`config.mk`:
```
export PLATFORM = asap7
export DESIGN_NAME = ram_arbiter_flat
export DESIGN_NICKNAME = d
export VERILOG_FILES = /design/src/rtl/ram_arbiter_pkg.sv /design/src/rtl/ram_arbiter_if.sv /design/src/rtl/ram_arbiter_refresh_timer.sv /design/src/rtl/ram_arbiter.sv /design/src/flat_wrapper.sv
export SDC_FILE = /design/constraint.sdc
export NUM_CORES = 1
export LEC_CHECK = 0
export BUFFER_PORTS_ARGS = -buffer_cell BUFx2_ASAP7_75t_R
export CAP_MARGIN = 20
export CORE_ASPECT_RATIO = 1.1
export CORE_MARGIN = 1
export CORE_UTILIZATION = 39
export CORNER = WC
export DETAILED_ROUTE_END_ITERATION = 8
export MAX_ROUTING_LAYER = M5
export PLACE_DENSITY = 0.64
export SYNTH_ARGS = -nofsm -noshare
export SYNTH_HDL_FRONTEND = slang
export SYNTH_SLANG_ARGS = --single-unit
```
`constraint.sdc`:
```
# times in ps, capacitances in fF
create_clock -name clock -period 570 [get_ports clock]
set_input_delay 85.5 -clock clock [delete_from_list [all_inputs] [get_ports clock]]
set_output_delay 85.5 -clock clock [all_outputs]
set_load 3 [all_outputs]
```
`src/rtl/ram_arbiter_pkg.sv`:
```
// Shared types and defaults for the RAM arbiter and its refresh timer.
package ram_arb_pkg;

    typedef enum logic [1:0] {
        IDLE    = 2'd0,
        CMD     = 2'd1,
        RELEASE = 2'd2
    } arb_state_e;

    typedef enum logic [1:0] {
        OWN_P0  = 2'd0,
        OWN_P1  = 2'd1,
        OWN_REF = 2'd2
    } arb_owner_e;

    localparam int DEFAULT_REFRESH_INTERVAL = 1560;
    localparam int DEFAULT_MAX_PENDING      = 8;

    // Bits needed to count postponed refresh ticks from 0 up to max_pending.
    function automatic int pending_width(input int max_pending);
        return $clog2(max_pending + 1);
    endfunction

endpackage

```
`src/rtl/ram_arbiter_if.sv`:
```
// Requester-side and controller-side signals of the RAM arbiter.
// slave: the arbiter's view; master: the surrounding CPU ports and RAM controller.
interface ram_arbiter_if;

    logic        p0_req;
    logic        p1_req;
    logic        p0_we;
    logic        p1_we;
    logic [63:0] p0_addr;
    logic [63:0] p1_addr;
    logic [63:0] p0_wdata;
    logic [63:0] p1_wdata;
    logic        p0_gnt;
    logic        p1_gnt;
    logic        p0_done;
    logic        p1_done;
    logic [63:0] p0_rdata;
    logic [63:0] p1_rdata;
    logic [63:0] ram_address;
    logic        ram_read;
    logic        ram_write;
    logic [63:0] ram_wdata;
    logic        ram_refresh;
    logic [63:0] ram_rdata;
    logic        ram_done_n;

    modport slave (
        input  p0_req, p1_req, p0_we, p1_we, p0_addr, p1_addr, p0_wdata, p1_wdata,
        input  ram_rdata, ram_done_n,
        output p0_gnt, p1_gnt, p0_done, p1_done, p0_rdata, p1_rdata,
        output ram_address, ram_read, ram_write, ram_wdata, ram_refresh
    );

    modport master (
        output p0_req, p1_req, p0_we, p1_we, p0_addr, p1_addr, p0_wdata, p1_wdata,
        output ram_rdata, ram_done_n,
        input  p0_gnt, p1_gnt, p0_done, p1_done, p0_rdata, p1_rdata,
        input  ram_address, ram_read, ram_write, ram_wdata, ram_refresh
    );

endinterface

```
`src/rtl/ram_arbiter_refresh_timer.sv`:
```
// Refresh schedule: interval down-counter plus saturating count of
// postponed refresh ticks, decremented when a refresh completes.
module ram_refresh_timer
    import ram_arb_pkg::*;
#(
    parameter int REFRESH_INTERVAL = DEFAULT_REFRESH_INTERVAL,
    parameter int MAX_PENDING      = DEFAULT_MAX_PENDING
) (
    input  logic clock,
    input  logic resetin,
    input  logic dec,
    output logic pending_nz,
    output logic pending_full
);

    localparam int PW = pending_width(MAX_PENDING);
    localparam int CW = $clog2(REFRESH_INTERVAL + 1);
    localparam logic [CW-1:0] RELOAD   = CW'(REFRESH_INTERVAL - 1);
    localparam logic [PW-1:0] PEND_MAX = PW'(MAX_PENDING);

    logic [CW-1:0] count;
    logic [PW-1:0] pending;
    logic          tick;

    assign tick = (count == '0);

    // Count down each cycle; reaching zero reloads and marks a refresh tick.
    always_ff @(posedge clock or negedge resetin) begin
        if (!resetin) begin
            count <= RELOAD;
        end else if (tick) begin
            count <= RELOAD;
        end else begin
            count <= count - CW'(1);
        end
    end

    // Ticks add work, completed refreshes remove it; both at once cancel and a tick at the cap is dropped.
    always_ff @(posedge clock or negedge resetin) begin
        if (!resetin) begin
            pending <= '0;
        end else begin
            case ({tick, dec})
                2'b10: if (pending != PEND_MAX) pending <= pending + PW'(1);
                2'b01: if (pending != '0)       pending <= pending - PW'(1);
                default: ;
            endcase
        end
    end

    assign pending_nz   = (pending != '0);
    assign pending_full = (pending == PEND_MAX);

endmodule

```
`src/rtl/ram_arbiter.sv`:
```
// Round-robin arbiter of two 64-bit requesters onto a single RAM command
// port, interleaving DRAM refreshes with bounded postponement.
module ram_arbiter
    import ram_arb_pkg::*;
#(
    parameter int REFRESH_INTERVAL = DEFAULT_REFRESH_INTERVAL,
    parameter int MAX_PENDING      = DEFAULT_MAX_PENDING
) (
    input  logic         clock,
    input  logic         resetin,
    ram_arbiter_if.slave bus
);

    localparam logic [1:0] ST_IDLE    = 2'(IDLE);
    localparam logic [1:0] ST_CMD     = 2'(CMD);
    localparam logic [1:0] ST_RELEASE = 2'(RELEASE);
    localparam logic [1:0] OW_P0      = 2'(OWN_P0);
    localparam logic [1:0] OW_P1      = 2'(OWN_P1);
    localparam logic [1:0] OW_REF     = 2'(OWN_REF);

    logic [1:0]  state;
    logic [1:0]  owner;
    logic        last_p1;
    logic        pick_p1;
    logic        any_req;
    logic        take_refresh;
    logic        ref_dec;
    logic        pending_nz;
    logic        pending_full;
    logic        sel_we;
    logic [63:0] sel_addr;
    logic [63:0] sel_wdata;

    // On a tie hand the bus to the port that did not have it last time.
    always_comb begin
        pick_p1 = bus.p1_req;
        if (bus.p0_req && bus.p1_req) begin
            pick_p1 = ~last_p1;
        end
    end

    assign any_req      = bus.p0_req | bus.p1_req;
    assign take_refresh = pending_full | (~any_req & pending_nz);
    assign sel_we       = pick_p1 ? bus.p1_we    : bus.p0_we;
    assign sel_addr     = pick_p1 ? bus.p1_addr  : bus.p0_addr;
    assign sel_wdata    = pick_p1 ? bus.p1_wdata : bus.p0_wdata;
    assign ref_dec      = (state == ST_CMD) && !bus.ram_done_n && (owner == OW_REF);

    ram_refresh_timer #(
        .REFRESH_INTERVAL(REFRESH_INTERVAL),
        .MAX_PENDING     (MAX_PENDING)
    ) u_timer (
        .clock       (clock),
        .resetin     (resetin),
        .dec         (ref_dec),
        .pending_nz  (pending_nz),
        .pending_full(pending_full)
    );

    // Command sequencer: pick in IDLE, hold in CMD until done, wait out done in RELEASE.
    always_ff @(posedge clock or negedge resetin) begin
        if (!resetin) begin
            state           <= ST_IDLE;
            owner           <= OW_P0;
            last_p1         <= 1'b1;
            bus.p0_gnt      <= 1'b0;
            bus.p1_gnt      <= 1'b0;
            bus.p0_done     <= 1'b0;
            bus.p1_done     <= 1'b0;
            bus.p0_rdata    <= '0;
            bus.p1_rdata    <= '0;
            bus.ram_address <= '0;
            bus.ram_wdata   <= '0;
            bus.ram_read    <= 1'b0;
            bus.ram_write   <= 1'b0;
            bus.ram_refresh <= 1'b0;
        end else begin
            bus.p0_done <= 1'b0;
            bus.p1_done <= 1'b0;
            case (state)
                ST_IDLE: begin
                    if (take_refresh) begin
                        owner           <= OW_REF;
                        bus.ram_refresh <= 1'b1;
                        bus.ram_address <= '0;
                        bus.ram_wdata   <= '0;
                        state           <= ST_CMD;
                    end else if (any_req) begin
                        owner           <= pick_p1 ? OW_P1 : OW_P0;
                        bus.p0_gnt      <= ~pick_p1;
                        bus.p1_gnt      <= pick_p1;
                        bus.ram_address <= sel_addr;
                        bus.ram_wdata   <= sel_wdata;
                        bus.ram_read    <= ~sel_we;
                        bus.ram_write   <= sel_we;
                        state           <= ST_CMD;
                    end
                end
                ST_CMD: begin
                    if (!bus.ram_done_n) begin
                        case (owner)
                            OW_P0: begin
                                bus.p0_done <= 1'b1;
                                if (bus.ram_read) bus.p0_rdata <= bus.ram_rdata;
                                last_p1 <= 1'b0;
                            end
                            OW_P1: begin
                                bus.p1_done <= 1'b1;
                                if (bus.ram_read) bus.p1_rdata <= bus.ram_rdata;
                                last_p1 <= 1'b1;
                            end
                            default: ;
                        endcase
                        bus.p0_gnt      <= 1'b0;
                        bus.p1_gnt      <= 1'b0;
                        bus.ram_read    <= 1'b0;
                        bus.ram_write   <= 1'b0;
                        bus.ram_refresh <= 1'b0;
                        state           <= ST_RELEASE;
                    end
                end
                ST_RELEASE: begin
                    if (bus.ram_done_n) state <= ST_IDLE;
                end
                default: state <= ST_IDLE;
            endcase
        end
    end

endmodule

```
`src/flat_wrapper.sv`:
```
// flat-port wrapper written by rule: the top's interface ports become plain ports
module ram_arbiter_flat import ram_arb_pkg::*;
#(
    parameter int REFRESH_INTERVAL = DEFAULT_REFRESH_INTERVAL,
    parameter int MAX_PENDING      = DEFAULT_MAX_PENDING
)
  (clock, resetin, bus_p0_req, bus_p1_req, bus_p0_we, bus_p1_we, bus_p0_addr, bus_p1_addr, bus_p0_wdata, bus_p1_wdata, bus_ram_rdata, bus_ram_done_n, bus_p0_gnt, bus_p1_gnt, bus_p0_done, bus_p1_done, bus_p0_rdata, bus_p1_rdata, bus_ram_address, bus_ram_read, bus_ram_write, bus_ram_wdata, bus_ram_refresh);
  ram_arbiter_if bus_i ();
  input  logic clock;
  input  logic resetin;
  input wire logic [$bits(bus_i.p0_req)-1:0] bus_p0_req;
  input wire logic [$bits(bus_i.p1_req)-1:0] bus_p1_req;
  input wire logic [$bits(bus_i.p0_we)-1:0] bus_p0_we;
  input wire logic [$bits(bus_i.p1_we)-1:0] bus_p1_we;
  input wire logic [$bits(bus_i.p0_addr)-1:0] bus_p0_addr;
  input wire logic [$bits(bus_i.p1_addr)-1:0] bus_p1_addr;
  input wire logic [$bits(bus_i.p0_wdata)-1:0] bus_p0_wdata;
  input wire logic [$bits(bus_i.p1_wdata)-1:0] bus_p1_wdata;
  input wire logic [$bits(bus_i.ram_rdata)-1:0] bus_ram_rdata;
  input wire logic [$bits(bus_i.ram_done_n)-1:0] bus_ram_done_n;
  output wire logic [$bits(bus_i.p0_gnt)-1:0] bus_p0_gnt;
  output wire logic [$bits(bus_i.p1_gnt)-1:0] bus_p1_gnt;
  output wire logic [$bits(bus_i.p0_done)-1:0] bus_p0_done;
  output wire logic [$bits(bus_i.p1_done)-1:0] bus_p1_done;
  output wire logic [$bits(bus_i.p0_rdata)-1:0] bus_p0_rdata;
  output wire logic [$bits(bus_i.p1_rdata)-1:0] bus_p1_rdata;
  output wire logic [$bits(bus_i.ram_address)-1:0] bus_ram_address;
  output wire logic [$bits(bus_i.ram_read)-1:0] bus_ram_read;
  output wire logic [$bits(bus_i.ram_write)-1:0] bus_ram_write;
  output wire logic [$bits(bus_i.ram_wdata)-1:0] bus_ram_wdata;
  output wire logic [$bits(bus_i.ram_refresh)-1:0] bus_ram_refresh;
  assign bus_i.p0_req = bus_p0_req;
  assign bus_i.p1_req = bus_p1_req;
  assign bus_i.p0_we = bus_p0_we;
  assign bus_i.p1_we = bus_p1_we;
  assign bus_i.p0_addr = bus_p0_addr;
  assign bus_i.p1_addr = bus_p1_addr;
  assign bus_i.p0_wdata = bus_p0_wdata;
  assign bus_i.p1_wdata = bus_p1_wdata;
  assign bus_i.ram_rdata = bus_ram_rdata;
  assign bus_i.ram_done_n = bus_ram_done_n;
  assign bus_p0_gnt = bus_i.p0_gnt;
  assign bus_p1_gnt = bus_i.p1_gnt;
  assign bus_p0_done = bus_i.p0_done;
  assign bus_p1_done = bus_i.p1_done;
  assign bus_p0_rdata = bus_i.p0_rdata;
  assign bus_p1_rdata = bus_i.p1_rdata;
  assign bus_ram_address = bus_i.ram_address;
  assign bus_ram_read = bus_i.ram_read;
  assign bus_ram_write = bus_i.ram_write;
  assign bus_ram_wdata = bus_i.ram_wdata;
  assign bus_ram_refresh = bus_i.ram_refresh;
  ram_arbiter #(.REFRESH_INTERVAL(REFRESH_INTERVAL), .MAX_PENDING(MAX_PENDING)) u_core (.clock(clock), .resetin(resetin), .bus(bus_i));
endmodule
```
==> results of run 1 <==
where the power goes:
group / switching (mW) / internal (mW)
clock network: 0.154 / 0.175
logic: 0.598 / 0.457
registers: 0.0824 / 0.715
cell usage in the layout, fill, tap and decap left out:
master,n
BUFx2,673
DFFASRHQNx1,283
TIEHIx1,283
INVx1,274
AO21x1,196
AND2x2,136
AO22x1,129
AND3x1,74
OA21x2,70
NAND2x1,70
BUFx16f,14
OR3x1,8
BUFx8,7
BUFx5,7
BUFx6f,7
XNOR2x2,6
OAI21x1,6
AND4x1,5
AOI21x1,5
BUFx3,5
NAND3x1,4
OR2x2,4
NOR2x1,4
OR4x1,3
XOR2x2,2
BUFx10,2
INVx2,1
AND5x1,1
NOR3x1,1
FAx1,1
INVx6,1
INVx3,1
logic make-up (layout without fill, tap and decap cells):
logic type	after synthesis	in the layout	share of synthesized area, %
AOI/OAI and AO/OA	406	406	21.43
xor gates and xnor gates	8	8	0.6471
adders and majority gates	1	1	0.1029
buffers and inverters	367	992	9.757
DFF	283	283	54.10
other	1	283	0.02206
and+or+nand+nor	310	310	13.93
sequential cells by signal, indices dropped and copies added, names as in the netlist, 2 cells and up:
signal                  cells
u_core.bus.p0_rdata        64
u_core.bus.p1_rdata        64
u_core.bus.ram_address     64
u_core.bus.ram_wdata       64
u_core.owner                2
u_core.state                2
u_core.u_timer.count       11
u_core.u_timer.pending      4
per-stage QoR:
step / cell area (µm²) / hold WS [ps]
3_5_place_dp: 254.9 / 82.62
6_report: 266.0 / 14.62
4_1_cts: 265.8 / 1.184
5_1_grt: 266.0 / 7.247
3_3_place_gp: 254.9 / 82.64
2_1_floorplan: 210.6 / 42.66
repair_timing:
item                       in CTS  in global routing
setup endpoints to repair       0                  0
hold endpoints to repair      123                  4
hold buffers                   63                  4
setup buffers                   0                  0
per-layer routing:
| metal | wire length [µm] | part of all wire, % | global-route usage (%) |
|---|---|---|---|
| M2 | 1973 | 36 | 24.03 |
| M4 | 767 | 14 | 4.993 |
| M3 | 2455 | 45 | 20.38 |
| M6 | 0 | 0 | - |
| M7 | 0 | 0 | - |
| M5 | 308 | 5.6 | 3.193 |
final cells by class:
type	count	area, µm²	share of cell area, %
Sequential cell	283	107.3	40.32
Multi-Input combinational cell	725	71.62	26.92
Timing Repair Buffer	691	51.37	19.31
Tie cell	283	12.38	4.653
Inverter	275	12.04	4.527
Clock buffer	24	6.094	2.291
Tap cell	174	5.074	1.907
Clock inverter	2	0.1895	0.07124
path summary, 6_finish.rpt:
check / cells after the start / slack (ps) / end
setup reg to reg: 7 / 70 / u_core.bus.p1_rdata[23]$_DFFE_PN0P_
setup / recovery: 7 / 70 / u_core.bus.p1_rdata[23]$_DFFE_PN0P_
min in group asynchronous: 3 / 24 / u_core.bus.p1_rdata[26]$_DFFE_PN0P_
hold reg to reg: 1 / 84 / u_core.bus.ram_refresh$_DFFE_PN0P_
max in group asynchronous: 4 / 353 / u_core.last_p1$_DFFE_PN1P_
hold / removal: 3 / 15 / u_core.bus.ram_read$_DFFE_PN0P_
critical path, stage by stage (launching register included):
cell and delay (ps):
DFFASRHQNx1 114, INVx1 29, OR4x1 66, BUFx2 44, NOR2x1 17, BUFx5 88, AND3x1 57, AO21x1 26
cell usage after synthesis, drive strengths merged:
cell       instances  share of area [%]
NOR2               4               0.18
BUF               92                3.7
AND3              74                3.3
FA                 1               0.10
AO21             196                8.6
OA21              70                3.6
XOR2               2               0.16
OR3                8               0.35
DFFASRHQN        283                 54
AND2             136                6.0
OR2                4               0.18
AOI21              5               0.29
OAI21              6               0.35
NOR3               1              0.081
NAND2             70                3.1
AND4               5               0.26
TIEHI              1              0.022
AO22             129                8.5
INV              275                6.1
NAND3              4               0.32
AND5               1              0.059
XNOR2              6               0.49
OR4                3               0.15
==> results by group, run 1 <==
Final layout
  – Layout Cells excl Fill: 2,457
  – Antenna cells: 0
  – Nets: 2,604
  – Area grow syn2layout: 34.17%
  – Proportion of layout cells with a drive suffix above 1: between 40% and 50%
  – Fillers: 2,679
  – Final core utilization: 52.83%

Worst setup path
  – WP data required: around 650 ps
  – Launch point of the worst path: u_core.state[1]$_DFFE_PN0P_
  – Critical path class: reg2reg
  – Crit-path max FO: 65
  – Reg2reg start: u_core.state[1]$_DFFE_PN0P_
  – Type of origin of the critical path: flip-flop
  – WP data arrival: 584 ps
  – CP Capture Type: flip-flop

Clocking
  – CTS Buf Count: 17
  – Clk sinks: roughly 280
  – CTS tree: done
  – Clock root buffer master: BUFx8
  – Post_cts resized: 0
  – Clock buffer depth: 3
  – H-tree Lvls: 1
  – CTS clk-pin slew, worst paths: 23 ps
  – Skew-Pair Late Insertion Delay: about 120 ps

Routing
  – Final wirelength: between 5 and 6 mm
  – Vias: about 16,000
  – 1st-iter DRT viols: 360
  – Post-DRT Antenna Nets: 0
  – Vias per std cell: approximately 6.6
  – Routed wire per std cell: ~2.2 µm
  – # DRC: 0
  – Drt first pass iters: 6

Floorplan
  – Core region area: slightly above 500 µm²
  – Chip Width: 23.50 µm
  – Number of top-level pins: 590
  – Initial Util: about two fifths
  – Total Die Area: 602.7 µm²
  – Die height: around 26 µm
  – Rows: 87

Timing
  – RSZ-0062 raised after global routing: no
  – Max-slew violation count: 0
  – Post-layout min period: 499.8 ps
  – Slew at the pin closest to its max-slew limit: about 220 ps
  – Total Negative Setup Slacks: 0 ps
  – Highest clock rate: 2001 MHz
  – Worst Slack Setup Final: 70.23 ps
  – Final Hold Viols: 0
  – Final setup vio count: 0
  – Slew headroom: between 30% and 40%
  – Period utilization: 87.68%
  – Clk_skew: between 10 and 15 ps

Logic synthesis
  – Post-Syn Instances: 1,376
  – Mean post-synth cell area: 0.1441 µm²
  – Yosys Warn Count: 1
  – Syn Std Cell Area: 198.3 µm²
  – Post-synth cell types: 26
  – Post-synthesis register bit count: about 280
  – Sequential cell area fraction in the yosys report: roughly 54%

Power and ir drop
  – Power per cell area: 8211 nW/µm²
  – Pwr Total: 2.184 mW
  – Total leakage power: ~2500 nW
  – Peak supply drop: 0.004622 V

Hold path
  – Worst Hold Launch: bus_p0_we
  – Worst min-delay path class: in2reg

Place
  – Placer Congestion: between 0.6 and 0.7
  – Placed cells: 2,364
  – HPWL after detailed placement: 4.275 mm
  – Port Buffers: a little under 600
  – Dpl ws: around 81 ps

GRT
  – Largest net degree at the start of global routing: 72
  – First-pass GRT wire length: 8.303 mm
  – Total overflow reported by the global router: 0
  – Tot GR Track Use: between 10 and 15%
  – Vias in the first global route: 15,306

Flow run
  – Maxcap violations: 0

Status
  – Result of the run: finished, final reports clean
No activity file was read; power rests on OpenSTA's default activity.
==> run 2: changes to the inputs <==
CORE_ASPECT_RATIO = unset   (was 1.1)
==> results by group, run 2 (synthesized netlist as in run 1, its figures left out) <==
Status
  – Result of the run: finished, final reports clean

Worst setup path
  – Crit-path max cell delay: 113 ps
  – Critical path class: reg2reg
  – Launch point of the worst path: u_core.state[1]$_DFFE_PN0P_
  – WP data arrival: 584 ps
  – Slowest CP cell: DFFASRHQNx1
  – Type of origin of the critical path: flip-flop
  – Crit-path cells: INVx1, OR4x1, OR3x1, BUFx2, NAND2x1, OA21x2
  – Reg2reg start: u_core.state[1]$_DFFE_PN0P_
  – RR Endpoint: u_core.bus.p0_rdata[15]$_DFFE_PN0P_
  – Cell depth of the worst setup path: 6
  – Critical path buffer and inverter count: 2
  – CP Capture Type: flip-flop
  – Worst r2r path cells: 6
  – WP data required: 655 ps
  – Crit-path max FO: 16
  – Setup crit end: u_core.bus.p0_rdata[15]$_DFFE_PN0P_
  – Reg2reg setup slack: 71 ps
  – Crit path max-delay family: simple AND/OR/NAND/NOR gates

Clocking
  – Clk sinks: 283
  – Post_cts resized: 0
  – Clock buffer depth: 3
  – CTS clk-pin slew, worst paths: 23 ps
  – CTS Hold Bufs: between 60 and 70
  – Clock root buffer master: BUFx8
  – Skew-Pair Late Insertion Delay: 121 ps
  – Setup Fix Bufs, Post-CTS: 0
  – CTS Buf Count: 17
  – H-tree Lvls: 1
  – CTS tree: done

Final layout
  – Proportion of layout cells with a drive suffix above 1: about two fifths
  – Layout Cells excl Fill: 2,442
  – Commonest non-fill, non-tap cell in the layout: BUFx2
  – Most frequent cells in the layout: BUFx2, DFFASRHQNx1, TIEHIx1
  – Fillers: around 2,700
  – Final core utilization: between 50% and 60%
  – Area occupied by registers: about 110 µm²
  – Nets: ~2,600
  – Antenna cells: 0
  – Multi-input gate area in the final layout: 71.62 µm²
  – Area grow syn2layout: 33.77%

Power and ir drop
  – Power per cell area: 8252 nW/µm²
  – Pwr Total: 2.189 mW
  – Total leakage power: 2533 nW
  – Peak supply drop: between 0.003 and 0.004 V

Floorplan
  – Number of top-level pins: 590
  – Core region area: 504.6 µm²
  – Total Die Area: 602.6 µm²
  – Rows: 83
  – Chip Width: 24.55 µm
  – Initial Util: 39.29%
  – Die height: between 20 and 25 µm

Timing
  – Clk_skew: 10.35 ps
  – Post-layout min period: 498.6 ps
  – Final setup vio count: 0
  – Highest clock rate: 2006 MHz
  – RSZ-0062 raised after global routing: no
  – Period utilization: 87.47%
  – Final Hold Viols: 0
  – Total Negative Setup Slacks: 0 ps
  – Slew at the pin closest to its max-slew limit: 260.6 ps
  – Max-slew violation count: 0
  – Slew headroom: 18.56%

Routing
  – Drt first pass iters: 4
  – M2 WL: 2.013 mm
  – DR WL M4: 701 µm
  – # DRC: 0
  – Final wirelength: 5.479 mm
  – Vias: about 16,000
  – 1st-iter DRT viols: 297
  – Routed wire per std cell: between 2 and 2.5 µm
  – M3 routed WL: roughly 2.4 mm
  – Post-DRT Antenna Nets: 0
  – Vias per std cell: 6.534

Place
  – HPWL after detailed placement: 4.144 mm
  – Port Buffers: slightly below 600
  – Placed cells: 2,346
  – Placer Congestion: 0.6244

GRT
  – Largest net degree at the start of global routing: about 120
  – Total overflow reported by the global router: 0
  – M3 usage: 19.89%
  – GRT M4 Usage: 4.457%
  – Vias in the first global route: 14,920
  – Busiest grt layer: M2
  – Global routing usage on M2: 24.76%
  – Tot GR Track Use: 13.91%
  – First-pass GRT wire length: 8.357 mm

Hold path
  – Hold depth: 2
  – Worst min-delay path class: in2reg

Flow run
  – Maxcap violations: 0
==> run 2: cell types whose count changed in the layout (fill, tap and decap cells not counted) <==
cell,previous run,this run
BUFx2,673,666
BUFx6f,7,6
INVx3,1,2
BUFx3,5,6
BUFx5,7,5
BUFx8,7,8
==> run 2: power breakdown <==
group          internal [mW]  total [mW]  leakage [nW]  switching (mW)
clock                  0.181       0.338           138           0.156
combinational          0.456        1.05          1740           0.595
sequential             0.715       0.798           657          0.0827
==> run 2: stage by stage <==
stage                     hold slack, ps  instance area (µm²)  setup slack (ps)
final                              4.935                265.3             71.39
after global routing              0.4200                265.3             52.88
after CTS                         0.3277                265.1             68.43
after detailed placement           83.89                253.8             79.85
after global placement             84.30                253.8             85.52
after floorplan                    42.66                210.6             101.5
==> run 2: area by class of cell <==
cell class | count | share of cell area, %
Clock buffer | 26 | 2.391
Tap cell | 166 | 1.825
Multi-Input combinational cell | 725 | 27.00
Inverter | 275 | 4.540
Timing Repair Buffer | 681 | 19.03
Sequential cell | 283 | 40.44
Clock inverter | 3 | 0.09894
Tie cell | 283 | 4.667
==> run 2: routing by layer <==
metal	vias up	part of all wire, %
M7	-	0
M6	0	0
M5	0	6.0
M4	351	13
M3	1221	44
M2	8480	37
M1	5904	-
==> run 2: how the worst min path moves through the flow <==
stage / from / to / slack (ps)
floorplan: resetin / u_core.last_p1$_DFFE_PN1P_ / 43
global placement: u_core.bus.ram_refresh$_DFFE_PN0P_ / u_core.bus.ram_refresh$_DFFE_PN0P_ / 84
detailed placement: u_core.bus.ram_refresh$_DFFE_PN0P_ / u_core.bus.ram_refresh$_DFFE_PN0P_ / 84
CTS: bus_ram_rdata[39] / u_core.bus.p0_rdata[39]$_DFFE_PN0P_ / 0.3
global route: bus_ram_rdata[50] / u_core.bus.p0_rdata[50]$_DFFE_PN0P_ / 0.4
finish: bus_ram_rdata[50] / u_core.bus.p0_rdata[50]$_DFFE_PN0P_ / 5
==> run 3: changes to the inputs <==
clock period = 480 ps   (was 570 ps; I/O delays follow)
==> results by group, run 3 (synthesized netlist as in run 1, its figures left out) <==
Clocking
  – CTS clk-pin slew, worst paths: 24 ps
  – Clock root buffer master: BUFx8
  – Clk sinks: around 280
  – CTS tree: done
  – H-tree Lvls: 1
  – Setup Fix Bufs, Post-CTS: 0
  – Clock buffer depth: 3
  – CTS Buf Count: 17
  – Skew-Pair Late Insertion Delay: 121 ps

Power and ir drop
  – Pwr Total: 2.614 mW
  – Peak supply drop: 0.004079 V
  – Power share of the sequential group: 36.2%
  – Internal power: 1.621 mW
  – NetSw: 0.9909 mW
  – Power per cell area: ~9800 nW/µm²
  – Total leakage power: ~2600 nW
  – Switching share of total power: between 30 and 40%
  – Clock share of power: between 10% and 20%
  – Gate power share: 48.4%

Final layout
  – Area grow syn2layout: 35.01%
  – Commonest non-fill, non-tap cell in the layout: BUFx2
  – Antenna cells: 0
  – Nets: 2,617
  – Fillers: ~2,700
  – Proportion of layout cells with a drive suffix above 1: 41.38%
  – Finished Cell Area: 267.7 µm²
  – Most frequent cells in the layout: BUFx2, DFFASRHQNx1, TIEHIx1

GRT
  – Vias in the first global route: 15,312
  – Tot GR Track Use: 14.10%
  – First-pass GRT wire length: between 8 and 9 mm
  – Busiest grt layer: M2
  – Largest net degree at the start of global routing: between 60 and 70
  – Total overflow reported by the global router: 0
  – Global routing usage on M2: 25.40%
  – M3 usage: 20.37%
  – GRT M4 Usage: 4.323%

Place
  – Area after DPL: ~260 µm²
  – Placer Congestion: 0.6277
  – Port Buffers: 589
  – HPWL after detailed placement: 4.198 mm
  – Dpl ws: 31.04 ps

Routing
  – DR WL M4: a little over 700 µm
  – M2 WL: 2.048 mm
  – Routed wire per std cell: around 2.2 µm
  – # DRC: 0
  – 1st-iter DRT viols: 321
  – M3 routed WL: 2.462 mm
  – Vias: 16,270
  – Vias per std cell: 6.603
  – Drt first pass iters: 3
  – Final wirelength: between 5 and 6 mm
  – Post-DRT Antenna Nets: 0

Floorplan
  – Number of top-level pins: 590
  – Chip Width: roughly 25 µm
  – Initial Util: 39.29%
  – Rows: 83
  – Total Die Area: 602.6 µm²
  – Die height: 24.55 µm
  – Core region area: roughly 500 µm²

Flow run
  – Maxcap violations: 0

Timing
  – Total Negative Setup Slacks: 0 ps
  – Period utilization: 96.61%
  – Final Hold Viols: 0
  – RSZ-0062 raised after global routing: no
  – Worst Slack Setup Final: 16.25 ps
  – Max-slew violation count: 0
  – Slew headroom: 45.70%
  – Slew at the pin closest to its max-slew limit: approximately 170 ps
  – Highest clock rate: 2156 MHz
  – Clk_skew: 11.89 ps
  – Hold Slack: 7.453 ps
  – Final setup vio count: 0
  – Post-layout min period: roughly 460 ps

Worst setup path
  – WP data arrival: 392 ps
  – WP data required: 408 ps
  – Crit-path max FO: 65
  – CP Capture Type: output port
  – Type of origin of the critical path: flip-flop
  – Critical path class: reg2out

Status
  – Result of the run: finished, final reports clean

Hold path
  – Worst min-delay path class: in2reg
## run 3: changes by cell type in the layout (fill, tap and decap cells not counted)
cell / previous run / this run
INVx6: 1 / 0
INVx4: 0 / 1
BUFx2: 666 / 679
BUFx3: 6 / 8
BUFx12f: 0 / 1
INVx3: 2 / 0
BUFx10: 2 / 3
BUFx5: 5 / 4
BUFx6f: 6 / 14
## run 3: power groups by stage
stage	logic [mW]	clock network, mW	registers (mW)
2_1_floorplan	0.866	0	0.944
3_3_place_gp	1.25	0	0.956
3_5_place_dp	1.26	0	0.957
4_1_cts	1.27	0.410	0.948
5_1_grt	1.33	0.425	0.959
6_report	1.26	0.402	0.947
## run 3: per-stage QoR
stage	cells	util, %
finish	2464	53.05
global route	2464	53.05
CTS	2464	53.04
detailed placement	2367	50.72
global placement	2367	50.72
floorplan	1658	-
## run 3: what timing repair did
action                     CTS  global route
resized for setup            1             2
setup endpoints to repair    1             1
pin swaps                    0             0
hold buffers                69             0
hold endpoints to repair   149             0
## run 3: area by class of cell
| cell class | instances | area [µm²] | share of cell area, % |
|---|---|---|---|
| inverter | 275 | 12.04 | 4.498 |
| multi-input combinational | 725 | 71.62 | 26.75 |
| tap | 166 | 4.841 | 1.808 |
| clock buffer | 27 | 6.546 | 2.445 |
| timing repair buffer | 704 | 52.93 | 19.77 |
| tie | 283 | 12.38 | 4.624 |
| clock inverter | 1 | 0.08748 | 0.03268 |
| sequential | 283 | 107.3 | 40.07 |
## run 3: path summary, 6_finish.rpt
path                                               startpoint                                endpoint  slack [ps]  cells after the start
min reg2reg                u_core.bus.ram_refresh$_DFFE_PN0P_      u_core.bus.ram_refresh$_DFFE_PN0P_          83                      1
min                                          bus_p0_wdata[12]    u_core.bus.ram_wdata[12]$_DFFE_PN0P_           7                      3
max reg2reg                       u_core.state[1]$_DFFE_PN0P_     u_core.bus.p0_rdata[46]$_DFFE_PN0P_          17                      7
max                           u_core.bus.ram_read$_DFFE_PN0P_                            bus_ram_read          16                      3
max in group asynchronous                             resetin  u_core.bus.ram_address[21]$_DFFE_PN0P_         285                      4
min in group asynchronous                             resetin     u_core.bus.p0_rdata[14]$_DFFE_PN0P_          16                      3
## run 3: metal layers
metal | up-vias | part of all wire, %
M1 | 5949 | -
M2 | 8696 | 37
M3 | 1269 | 45
M4 | 356 | 13
M5 | 0 | 5.4
M6 | 0 | 0
M7 | - | 0
## run 3: worst max-delay path, stage by stage, from the launching register on
cell and delay (ps):
DFFASRHQNx1 120, INVx2 30, BUFx12f 50, BUFx2 55
